### src/rtl/hack_mem_pkg.sv
// Shared widths, command opcodes and sequencer states for the Hack data RAM loader.
package hack_mem_pkg;

  localparam int ADDR_W = 14;
  localparam int DATA_W = 16;
  localparam int DEPTH  = 1 << ADDR_W;

  typedef enum logic [1:0] {
    OP_CLEAR = 2'd0,
    OP_LOAD  = 2'd1,
    OP_SUM   = 2'd2,
    OP_RSVD  = 2'd3
  } op_e;

  typedef enum logic [2:0] {
    S_IDLE,
    S_CLEAR,
    S_LOAD,
    S_SUM,
    S_DONE
  } state_e;

endpackage

### src/rtl/ram16k_loader.sv
// Takes the RAM port from the CPU to fill, stream-load or checksum an address range.
// CLEAR/SUM finish len+1 cycles after accept, LOAD follows in_valid; cmd_ready only in IDLE.
module ram16k_loader
  import hack_mem_pkg::*;
(
  input  logic              clock_i,
  input  logic              aclr_i,
  input  logic              cmd_valid_i,
  output logic              cmd_ready_o,
  input  logic [1:0]        cmd_op_i,
  input  logic [ADDR_W-1:0] cmd_base_i,
  input  logic [ADDR_W:0]   cmd_len_i,
  input  logic [DATA_W-1:0] fill_i,
  input  logic              in_valid_i,
  output logic              in_ready_o,
  input  logic [DATA_W-1:0] in_data_i,
  output logic              busy_o,
  output logic              done_o,
  output logic              err_o,
  output logic [DATA_W-1:0] sum_o,
  input  logic [ADDR_W-1:0] cpu_address_i,
  input  logic [DATA_W-1:0] cpu_data_i,
  input  logic              cpu_wren_i,
  output logic [ADDR_W-1:0] ram_address_o,
  output logic [DATA_W-1:0] ram_data_o,
  output logic              ram_wren_o,
  input  logic [DATA_W-1:0] ram_q_i
);

  localparam logic [ADDR_W:0] LEN_ONE = (ADDR_W+1)'(1);

  state_e              state_q, state_d;
  logic [ADDR_W-1:0]   base_q,  base_d;
  logic [ADDR_W:0]     len_q,   len_d;
  logic [ADDR_W:0]     idx_q,   idx_d;
  logic [DATA_W-1:0]   fill_q,  fill_d;
  logic [DATA_W-1:0]   sum_q,   sum_d;
  logic                err_q,   err_d;
  logic                last_w;
  logic [ADDR_W-1:0]   loader_addr;

  // Truncating to ADDR_W bits gives the modulo-DEPTH wrap for free.
  assign loader_addr = base_q + idx_q[ADDR_W-1:0];
  assign last_w      = (idx_q == len_q - LEN_ONE);

  assign busy_o = (state_q != S_IDLE);
  assign err_o  = err_q;
  assign sum_o  = sum_q;

  always_ff @(posedge clock_i) begin
    if (aclr_i) begin
      state_q <= S_IDLE;
      base_q  <= '0;
      len_q   <= '0;
      idx_q   <= '0;
      fill_q  <= '0;
      sum_q   <= '0;
      err_q   <= 1'b0;
    end else begin
      state_q <= state_d;
      base_q  <= base_d;
      len_q   <= len_d;
      idx_q   <= idx_d;
      fill_q  <= fill_d;
      sum_q   <= sum_d;
      err_q   <= err_d;
    end
  end

  always_comb begin
    state_d       = state_q;
    base_d        = base_q;
    len_d         = len_q;
    idx_d         = idx_q;
    fill_d        = fill_q;
    sum_d         = sum_q;
    err_d         = err_q;
    cmd_ready_o   = 1'b0;
    in_ready_o    = 1'b0;
    done_o        = 1'b0;
    ram_address_o = cpu_address_i;
    ram_data_o    = cpu_data_i;
    ram_wren_o    = cpu_wren_i;

    // Once busy the loader owns the port; CPU writes are silently dropped.
    if (state_q != S_IDLE) begin
      ram_address_o = loader_addr;
      ram_data_o    = fill_q;
      ram_wren_o    = 1'b0;
    end

    case (state_q)
      S_IDLE: begin
        cmd_ready_o = 1'b1;
        if (cmd_valid_i) begin
          base_d = cmd_base_i;
          len_d  = cmd_len_i;
          fill_d = fill_i;
          idx_d  = '0;
          sum_d  = '0;
          err_d  = 1'b0;
          if (op_e'(cmd_op_i) == OP_RSVD) begin
            err_d   = 1'b1;
            state_d = S_DONE;
          end else if (cmd_len_i == '0) begin
            state_d = S_DONE;
          end else begin
            case (op_e'(cmd_op_i))
              OP_CLEAR: state_d = S_CLEAR;
              OP_LOAD:  state_d = S_LOAD;
              default:  state_d = S_SUM;
            endcase
          end
        end
      end
      S_CLEAR: begin
        ram_wren_o = 1'b1;
        idx_d      = idx_q + LEN_ONE;
        if (last_w) state_d = S_DONE;
      end
      S_LOAD: begin
        in_ready_o = 1'b1;
        ram_data_o = in_data_i;
        if (in_valid_i) begin
          ram_wren_o = 1'b1;
          idx_d      = idx_q + LEN_ONE;
          if (last_w) state_d = S_DONE;
        end
      end
      S_SUM: begin
        sum_d = sum_q + ram_q_i;
        idx_d = idx_q + LEN_ONE;
        if (last_w) state_d = S_DONE;
      end
      S_DONE: begin
        done_o  = 1'b1;
        state_d = S_IDLE;
      end
      default: state_d = S_IDLE;
    endcase
  end

endmodule

### config.mk
export PLATFORM = ihp-sg13g2
export DESIGN_NAME = ram16k_loader
export DESIGN_NICKNAME = d
export VERILOG_FILES = /design/src/rtl/hack_mem_pkg.sv /design/src/rtl/ram16k_loader.sv
export SDC_FILE = /design/constraint.sdc
export NUM_CORES = 1
export LEC_CHECK = 0
export ABC_AREA = 1
export BUFFER_PORTS_ARGS = -buffer_cell sg13g2_buf_2
export CORE_MARGIN = 24
export CORE_UTILIZATION = 45
export CTS_CLUSTER_DIAMETER = 100
export DETAILED_ROUTE_END_ITERATION = 8
export PLACE_DENSITY = 0.7
export SLEW_MARGIN = 10
export SYNTH_ARGS = -nofsm -noshare
export SYNTH_HDL_FRONTEND = slang
export SYNTH_SLANG_ARGS = --single-unit
### constraint.sdc
create_clock -name clock_i -period 2.1 [get_ports clock_i]
set_input_delay 0.42 -clock clock_i [delete_from_list [all_inputs] [get_ports clock_i]]
set_output_delay 0.42 -clock clock_i [all_outputs]
set_load 0.1 [all_outputs]
==> impl_metrics.json, run 1 <==
{
  "cpMaxStageDelayCell": "dfrbpq_2",
  "critical_path_depth": 21,
  "gp_congestion": 0.5839,
  "numCtsBuffers": 17,
  "pre_cts_slack_ns": -0.01511,
  "fin_skew_ns": 0.004094,
  "grt_max_degree": 17,
  "initial_core_util_pct": 45.95,
  "ios": 166,
  "drive_above_1_share_pct": 22.63,
  "place_hpwl_mm": 18.60,
  "fmax_ghz": 0.4076,
  "hold_class": "in2reg",
  "cts_root_buf": "buf_8",
  "arrival_ns": 2.03,
  "yosysSeqAreaShare_pct": 40.56,
  "route.metal3.wl_mm": 9.638,
  "critPathMostFrequentCell": "nand2_2",
  "area_delta_synth_final_pct": 39.49,
  "crit_required_ns": 1.68,
  "cts_sinks": 80,
  "drv_fanout": 1,
  "finalWorstSetupSlack_ns": -0.3537,
  "violations": "max-fanout violations, negative setup slack",
  "avgRoutedWirePerCell_um": 20.69,
  "hold_violations": 0,
  "synth_area_leader_cell": "dfrbpq_1",
  "dr.pass1.iters": 4,
  "dr_wl_metal4_um": 506,
  "period_share_pct": 116.8,
  "avgSynthCellArea_um2": 12.88,
  "path_cells": "xor2_1 > nand2b_1 > o21ai_1 > nand2_2 > nand2_2 > nand2_2 > nand2_2 > nand2_2 > nand2_2 > nand2_2 > nand3_1 > nand3_1 > nand3_1 > nand3_1 > nand2_2 > buf_1 > nand3_1 > a21oi_1 > nand3b_1 > nand2_2 > buf_16",
  "fin_crit_ns": 2.454,
  "cts_buffer_depth": 2,
  "synth_top_cell_area_share_pct": 40.56,
  "finalSetupViolCount": 6,
  "status": "finished with violations",
  "port_buffers": 165,
  "ant_nets": 0,
  "ys_warn_count": 1,
  "p_leak_uw": 0.5472,
  "drt-metal2-wl_mm": 12.16,
  "cts_tree": "done",
  "htree_levels": 4,
  "dr_total_vias": 5417,
  "grt_pass1_vias": 5578,
  "drv_slew": 0,
  "cp_top_family": "simple AND/OR/NAND/NOR gates",
  "placed_area_mm2": 0.01232,
  "fp.dieH_um": 194.5,
  "cp-end-kind": "output pin",
  "final_area_mm2": 0.01348,
  "wl_mm": 22.30,
  "cts.clk_slew.worst_paths_ns": 0.03,
  "synthTopCellsByArea": "dfrbpq_1 41%, a21oi_1 9.9%, nand2_1 8.0%",
  "synth-seq-cells": 80,
  "core-area_mm2": 0.02103,
  "drt_iter0_drc": 234,
  "tightest_slew_ns": 0.2729,
  "n_tap_cell": 0,
  "clock_latency_ns": 0.30,
  "viasPerCell": 5.025,
  "rsz0062_at_grt": "true",
  "yosys.cell_types.count": 29,
  "drc_errors": 0,
  "synth_area_mm2": 0.009663,
  "critical_path_class": "reg2out",
  "ir_drop_uv": 21900,
  "synthCells": 750,
  "die_area_mm2": 0.03785,
  "relSlewSlack_pct": 89.12,
  "grt-ovfl-total": 0,
  "critPathMaxFanout": 3,
  "p_per_area_mw_per_mm2": 663.3,
  "finalSetupTns_ns": -1.481,
  "diodes": 0,
  "min_path_cells": 3,
  "grt_util_all_layers_pct": 7.967,
  "dieWidth_um": 194.5,
  "path_buf_inv": 2,
  "maxCapViolations": 0,
  "cp-start-kind": "register",
  "crit_path_max_incr_delay_ns": 0.19,
  "grt_pass1_wl_mm": 35.31,
  "antenna_found_initial": 0,
  "rr_worst_depth": 19,
  "nets": 1179,
  "holdBufCountCts": 0,
  "rows": 38
}
[cell families after synthesis]
| group | count (synthesis) | share of synthesized area, % |
|---|---|---|
| AND/OR/NAND/NOR | 282 | 24.84 |
| XOR/XNOR | 45 | 6.760 |
| buffers and inverters | 148 | 8.994 |
| other | 1 | 0.07511 |
| AO/OA/AOI/OAI | 194 | 18.77 |
| flip-flops | 80 | 40.56 |
[placed cells by master (no fill, tap or decap), types with 32 or more instances in the layout]
cell type and n:
nor2_1 52, buf_2 155, nand2_1 100, dfrbpq_1 78
tiehi 80, buf_1 92, nand3_1 32, inv_1 115
o21ai_1 66, a21oi_1 96
[per-stage QoR]
step	util (%)	hold slack, ns	power (uW)	std cells
after floorplan	-	0.2791	5668	829
after global placement	58.60	0.2930	7051	1025
after detailed placement	58.60	0.2998	7088	1025
after CTS	63.94	0.2681	8907	1086
after global routing	64.10	0.2604	9361	1078
final	64.10	0.2840	8941	1078
[per-layer routing]
| layer | global-route usage, % | part of all wire (%) | up-vias |
|---|---|---|---|
| Metal5 | 0 | 0 | - |
| Metal2 | 20.25 | 55 | 2300 |
| Metal4 | 0 | 2.3 | 0 |
| Metal3 | 12.45 | 43 | 62 |
| Metal1 | - | - | 3055 |
[layout make-up]
cell class / count / area (um^2)
timing repair buffer: 249 / 2535
sequential: 80 / 3923
multi-input combinational: 521 / 4950
fill: 1169 / 7550
inverter: 116 / 633.2
tie: 80 / 580.6
clock buffer: 32 / 858.2
[registers in the layout (all words and copies together) (netlist names)]
name	flops
idx_q	15
state_q	3
err_o	1
base_q	14
fill_q	16
sum_o	16
len_q	15
[cells in the mapped netlist]
cell	instances
nand2_1	107
nand2_2	21
nand2b_1	13
nor2b_1	5
and2_1	1
inv_1	115
dfrbpq_1	80
a22oi_1	18
tiehi	1
nor2_1	52
nand3b_1	6
nand2b_2	6
o21ai_1	66
and3_1	2
buf_2	2
a21oi_2	1
nor2_2	7
buf_1	30
a221oi_1	1
nor3_1	17
xor2_1	18
a21oi_1	105
inv_2	1
xnor2_1	27
a21o_1	3
or2_1	3
nand4_1	4
nor4_1	6
nand3_1	32
[worst register-to-register path, stage by stage (launching register included)]
cell	delay [ns]
dfrbpq_1	0.20
nor2_2	0.08
nand2b_2	0.07
nor2_2	0.08
nand2b_2	0.07
nor2_2	0.08
nand2b_2	0.07
nor2_2	0.08
nand2b_2	0.07
nor2_2	0.09
nand2b_2	0.07
nand2b_2	0.12
nand3_1	0.04
o21ai_1	0.05
a221oi_1	0.09
nand2b_1	0.10
o21ai_1	0.12
nand2_2	0.11
buf_1	0.10
nor3_1	0.07
[final timing paths]
check | startpoint | end | slack (ns)
worst max-delay path | idx_q[1] | ram_address_o[12] | -0.35
worst min-delay path | fill_i[15] | fill_q[15] | 0.28
worst min register to register | base_q[10] | base_q[10] | 0.30
worst max register to register | len_q[1] | state_q[2] | 0.21
[power by group]
group | internal [uW] | switching (uW) | total [uW]
registers | 2510 | 148 | 2660
logic | 1490 | 3070 | 4550
clock network | 1220 | 510 | 1730
[timing repair]
item                       4_1_cts  5_1_grt
pin swaps                        3       12
resized for setup                9       21
setup endpoints to repair        6       27
setup buffers                   30        9
gates cloned                     0        0
(Power assumes the default switching activity.)
==> run 2: changes to the inputs <==
- ABC_AREA: 1 -> default
- BUFFER_PORTS_ARGS: -buffer_cell sg13g2_buf_2 -> default
- DONT_BUFFER_PORTS: default -> 1
- PLACE_DENSITY: 0.7 -> default
==> run 2 against run 1 <==
Against the previous run: the flow still finishes with violations (max-fanout violations, negative setup slack); design area fell by 1.0%; synthesized cell count rose by 9.3%; global-route usage rose by 0.40 points; via count rose by 11%; fmax fell by 2.3%; critical path depth fell by 7; non-clock buffer count fell by 119; die area rose by 8.6%; setup slack got worse by 0.058 ns; sequential share of layout area rose by 0.29 points; combinational power barely moved; highest routed layer unchanged.
==> impl_metrics.json, run 2 <==
{
  "tightest_slew_ns": 0.5030,
  "rsz0062_at_grt": "true",
  "fmax_ghz": 0.3981,
  "intPower_uw": 5146,
  "crit_path_max_incr_delay_ns": 0.20,
  "yosys.cell_types.count": 32,
  "numCtsBuffers": 17,
  "avgRoutedWirePerCell_um": 26.55,
  "drv_fanout": 1,
  "grt_util_all_layers_pct": 8.364,
  "critical_path_class": "reg2out",
  "p_clk_share_pct": 19.8,
  "combPwrFrac_pct": 51.5,
  "cts.clk_slew.worst_paths_ns": 0.03,
  "grt_pass1_wl_mm": 39.95,
  "port_buffers": 0,
  "fin_skew_ns": 0.005889,
  "synth_area_mm2": 0.01078,
  "drt-metal2-wl_mm": 14.27,
  "period_share_pct": 119.6,
  "initial_core_util_pct": 46.13,
  "dr_wl_metal4_um": 787,
  "synth-seq-cells": 80,
  "ios": 166,
  "placed_cells": 951,
  "critPathMaxFanout": 5,
  "cp-end-kind": "output pin",
  "diodes": 0,
  "holdBufCountCts": 0,
  "power_uw": 8786,
  "path_cells": "a22oi_1 > o21ai_1 > buf_2 > a21oi_2 > o21ai_1 > buf_2 > a22oi_1 > buf_4 > buf_1 > nor4_2 > or4_2 > nor4_2 > or3_2 > buf_16",
  "hold_violations": 0,
  "synthTopCellsByCount": "151 x nand2_1, 102 x a21oi_1, 80 x dfrbpq_1",
  "route.metal3.wl_mm": 11.36,
  "die_area_mm2": 0.04112,
  "dr_total_vias": 5999,
  "p_leak_uw": 0.7000,
  "antenna_found_initial": 0,
  "ant_nets": 0,
  "cts_tree": "done",
  "cts_sinks": 80,
  "grt-ovfl-total": 0,
  "viasPerCell": 6.029,
  "synthTopCellsByArea": "dfrbpq_1 36%, nand2_1 10%, a21oi_1 8.6%",
  "instances_no_fill": 995,
  "nFillCells": 1313,
  "ys_warn_count": 1,
  "yosysSeqAreaShare_pct": 36.36,
  "cp-start-kind": "register",
  "place_hpwl_mm": 21.54,
  "maxCapViolations": 0,
  "relSlewSlack_pct": 79.94,
  "yosysMostFrequentCell": "nand2_1",
  "final_common_cell": "nand2_1",
  "fp.dieH_um": 202.8,
  "synth_area_leader_cell": "dfrbpq_1",
  "finalWorstSetupSlack_ns": -0.4119,
  "avgSynthCellArea_um2": 13.15,
  "placed_area_mm2": 0.01224,
  "dieWidth_um": 202.8,
  "synthCells": 820,
  "crit_required_ns": 1.68,
  "p_per_area_mw_per_mm2": 658.4,
  "drive_above_1_share_pct": 8.744,
  "drt_iter0_drc": 291,
  "drc_errors": 0,
  "ys.flop_type": "dfrbpq_1",
  "gp_congestion": 0.5430,
  "drv_slew": 0,
  "cts_root_buf": "buf_8",
  "area_delta_synth_final_pct": 23.80,
  "finalSetupViolCount": 6,
  "final_core_util_pct": 57.10,
  "p_sw_uw": 3640,
  "synth_top_cell_area_share_pct": 36.36,
  "status": "finished with violations",
  "core-area_mm2": 0.02337,
  "grt_max_degree": 70,
  "rows": 40,
  "multi_input_area_mm2": 0.006321,
  "cts_buffer_depth": 2,
  "violations": "max-fanout violations, negative setup slack",
  "register_area_mm2": 0.003923,
  "p_seq_share_pct": 28.8,
  "final_area_mm2": 0.01334,
  "grt_pass1_vias": 5774,
  "dr.pass1.iters": 4,
  "nets": 1096,
  "clock_latency_ns": 0.30,
  "hold_class": "in2reg",
  "final_cell_mix": "151 x nand2_1, 102 x buf_1, 95 x a21oi_1, 80 x tiehi, 78 x dfrbpq_1",
  "fin_crit_ns": 2.512,
  "wl_mm": 26.42,
  "cpMaxStageDelayCell": "or3_2",
  "ir_drop_uv": 15760,
  "arrival_ns": 2.09,
  "htree_levels": 4,
  "switching_share_pct": 41.42,
  "n_tap_cell": 0
}
run 2: final timing paths:
kind	slack [ns]	end	from	cells past startpoint
setup reg to reg	0.22	state_q[1]	len_q[1]	10
hold reg to reg	0.29	fill_q[8]	fill_q[8]	2
setup / recovery	-0.41	ram_address_o[13]	base_q[0]	14
hold / removal	0.18	sum_o[10]	aclr_i	1
run 2: layout make-up:
cell class	count	share of cell area, %
repair buffers	130	11.38
tie cells	80	4.351
clock buffers	32	6.431
inverters	26	1.074
flip-flops and latches	80	29.39
multi-input cells	647	47.37
run 2: power groups by stage:
stage | Clock (uW) | Sequential (uW) | Combinational [uW]
final | 1740 | 2530 | 4520
after CTS | 1770 | 2520 | 4500
after global routing | 1830 | 2550 | 4790
after global placement | 0 | 2530 | 4420
after detailed placement | 0 | 2540 | 4480
after floorplan | 0 | 2510 | 3060
run 2: kinds of logic after synthesis:
logic type | after synthesis | share of synthesized area, %
AND/OR/NAND/NOR | 379 | 30.32
AO/OA/AOI/OAI | 206 | 18.46
buffers and inverters | 92 | 6.178
flip-flops | 80 | 36.36
XOR/XNOR | 54 | 7.272
multiplexers | 8 | 1.347
other | 1 | 0.06733
run 2: per-stage QoR:
step | worst slack [ns] | hold slack [ns] | TNS [ns]
6_report | -0.4119 | 0.1828 | -1.824
4_1_cts | -0.3469 | 0.1919 | -1.568
2_1_floorplan | -0.3110 | 0.2776 | -0.8249
3_3_place_gp | 0.02111 | 0.2860 | 0
3_5_place_dp | -0.07166 | 0.2901 | -0.1874
5_1_grt | -0.5860 | 0.1914 | -3.235
run 2: repair_timing:
action,CTS,global route
endpoints found under the setup margin,7,28
gates resized for setup,5,17
setup buffers,5,8
pin swaps,14,19
run 2: metal layers:
| metal | vias up | GRT usage, % | share of wire, % |
|---|---|---|---|
| Metal5 | - | 0 | 0 |
| Metal2 | 2726 | 21.47 | 54 |
| Metal4 | 0 | 0 | 3.0 |
| Metal3 | 149 | 12.92 | 43 |
| Metal1 | 3124 | - | - |
run 2: critical path: cells and delay by family, from the launching register on:
family          cells  cell delay, ns
flops               1            0.19
buf+inv             5            0.53
compound gates      5            0.45
simple gates        4            0.61
==> run 3: changes to the inputs <==
- MAX_ROUTING_LAYER: default -> Metal4
- clock period: 2.1 -> 3.05 ns (I/O delays scaled with it)
==> run 3 against run 2 <==
Against the previous run: register-to-register slack better by 0.47 ns; power shrank 36%; largest power group unchanged; the run ends with max-fanout violations unresolved; design area decreased by 6.9%; cell count decreased by 6.1%; critical path depth is 3 lower; highest routed layer unchanged; sequential share of layout area is 2.2 points higher.
==> impl_metrics.json, run 3 (same netlist as run 2, synthesis figures left out) <==
{
  "htree_levels": 4,
  "port_buffers": 0,
  "power_uw": 5590,
  "ios": 166,
  "core-area_mm2": 0.02337,
  "initial_core_util_pct": 46.13,
  "wl_mm": 25.23,
  "crit_required_ns": 2.44,
  "intPower_uw": 3180,
  "drive_above_1_share_pct": 5.353,
  "r2r_start": "sum_o[2]",
  "min_from": "fill_q[11]",
  "drc_errors": 0,
  "violations": "max-fanout violations",
  "nets": 1050,
  "arrival_ns": 2.12,
  "grt_max_degree": 70,
  "cts_tree": "done",
  "ctsResizeCount": 0,
  "final_common_cell": "nand2_1",
  "die_area_mm2": 0.04112,
  "avgRoutedWirePerCell_um": 27.01,
  "dr_total_vias": 5813,
  "cp-end-kind": "output pin",
  "antenna_found_initial": 0,
  "fin_skew_ns": 0.004270,
  "drv_slew": 0,
  "placed_area_mm2": 0.01165,
  "dr.pass1.iters": 5,
  "rows": 40,
  "fp.dieH_um": 202.8,
  "viasPerCell": 6.224,
  "hold_violations": 0,
  "critPathLaunch": "base_q[0]",
  "grt_pass1_wl_mm": 38.63,
  "tightest_slew_ns": 0.5464,
  "cts.clk_slew.worst_paths_ns": 0.03,
  "finalSetupTns_ns": 0,
  "p_per_area_mw_per_mm2": 450.1,
  "place_hpwl_mm": 20.68,
  "p_seq_share_pct": 31.6,
  "fmax_ghz": 0.3662,
  "maxCapViolations": 0,
  "fin_crit_ns": 2.730,
  "cts_buffer_depth": 2,
  "grt_pass1_vias": 5661,
  "switching_share_pct": 43.09,
  "drv_fanout": 1,
  "p_clk_share_pct": 20.2,
  "diodes": 0,
  "p_sw_uw": 2409,
  "cp-start-kind": "register",
  "numCtsBuffers": 17,
  "status": "finished with violations",
  "dieWidth_um": 202.8,
  "hold_class": "reg2reg",
  "cts_sinks": 80,
  "grt-ovfl-total": 0,
  "clock_latency_ns": 0.30,
  "finalSetupViolCount": 0,
  "area_delta_synth_final_pct": 15.22,
  "grt_util_all_layers_pct": 11.19,
  "p_leak_uw": 0.7375,
  "gp_congestion": 0.7155,
  "ir_drop_uv": 7335,
  "holdBufCountCts": 0,
  "rsz0062_at_grt": "false",
  "final_cell_mix": "151 x nand2_1, 102 x a21oi_1, 80 x dfrbpq_1, 80 x tiehi, 66 x o21ai_1",
  "period_share_pct": 89.52,
  "relSlewSlack_pct": 78.21,
  "final_area_mm2": 0.01242,
  "cts_root_buf": "buf_8",
  "critical_path_class": "reg2out",
  "combPwrFrac_pct": 48.3,
  "drt_iter0_drc": 370,
  "n_tap_cell": 0,
  "ant_nets": 0,
  "critPathMaxFanout": 5
}
[run 3: cell count changes in the layout (fill, tap and decap cells not counted), moves of 3 or more]
cell,previous run,this run
nor3_2,3,0
buf_2,9,13
nor4_1,6,12
nor3_1,18,21
nor4_2,9,3
a21oi_2,7,0
buf_8,32,12
a21oi_1,95,102
buf_1,102,56
[run 3: final timing paths]
path | to | slack, ns | cells past startpoint
worst min-delay path | fill_q[11] | 0.29 | 2
worst max-delay path | ram_address_o[11] | 0.32 | 11
worst max register to register | sum_o[15] | 0.69 | 10
worst min register to register | fill_q[11] | 0.29 | 2
[run 3: metrics by stage]
step                      hold WS [ns]  setup slack (ns)  std cells  utilization, %
after CTS                       0.2997            0.1805        931           53.04
after floorplan                 0.2776            0.1126        899               -
after global placement          0.2850            0.6041        914           49.84
final                           0.2936            0.3196        934           53.14
after global routing            0.3145           0.06663        934           53.14
after detailed placement        0.2917            0.5180        914           49.84
[run 3: final cells by class]
| class | count | area [um^2] |
|---|---|---|
| fillers | 1378 | 10950 |
| multi-input cells | 647 | 6187 |
| flip-flops and latches | 80 | 3919 |
| repair buffers | 84 | 841.9 |
| clock buffers | 17 | 749.3 |
| tie cells | 80 | 580.6 |
| inverters | 26 | 141.5 |
[run 3: timing repair]
action	in CTS	in global routing
endpoints found under the setup margin	0	3
setup buffers	0	3
endpoints found under the hold margin	0	0
[run 3: worst max-delay path, stage by stage, from the launching register on]
cell and delay [ns]:
dfrbpq_1 0.21, a22oi_1 0.11, o21ai_1 0.18, a21oi_1 0.12
o21ai_1 0.11, buf_2 0.12, a22oi_1 0.16, nor4_2 0.24
o21ai_1 0.12, and4_1 0.11, nor3_1 0.08, buf_2 0.24
[run 3: power by group through the flow]
| stage | clock, uW | sequential [uW] | combinational [uW] |
|---|---|---|---|
| 3_5_place_dp | 0 | 1780 | 2710 |
| 5_1_grt | 1180 | 1780 | 2880 |
| 3_3_place_gp | 0 | 1770 | 2680 |
| 2_1_floorplan | 0 | 1730 | 2070 |
| 6_report | 1130 | 1770 | 2700 |
| 4_1_cts | 1150 | 1760 | 2710 |
[run 3: routing by layer]
layer / routed length [um] / track usage, % / vias up
Metal4: 533 / 0 / 0
Metal5: 0 / - / -
Metal2: 13600 / 20.32 / 2678
Metal1: - / - / 3004
Metal3: 11090 / 12.80 / 131
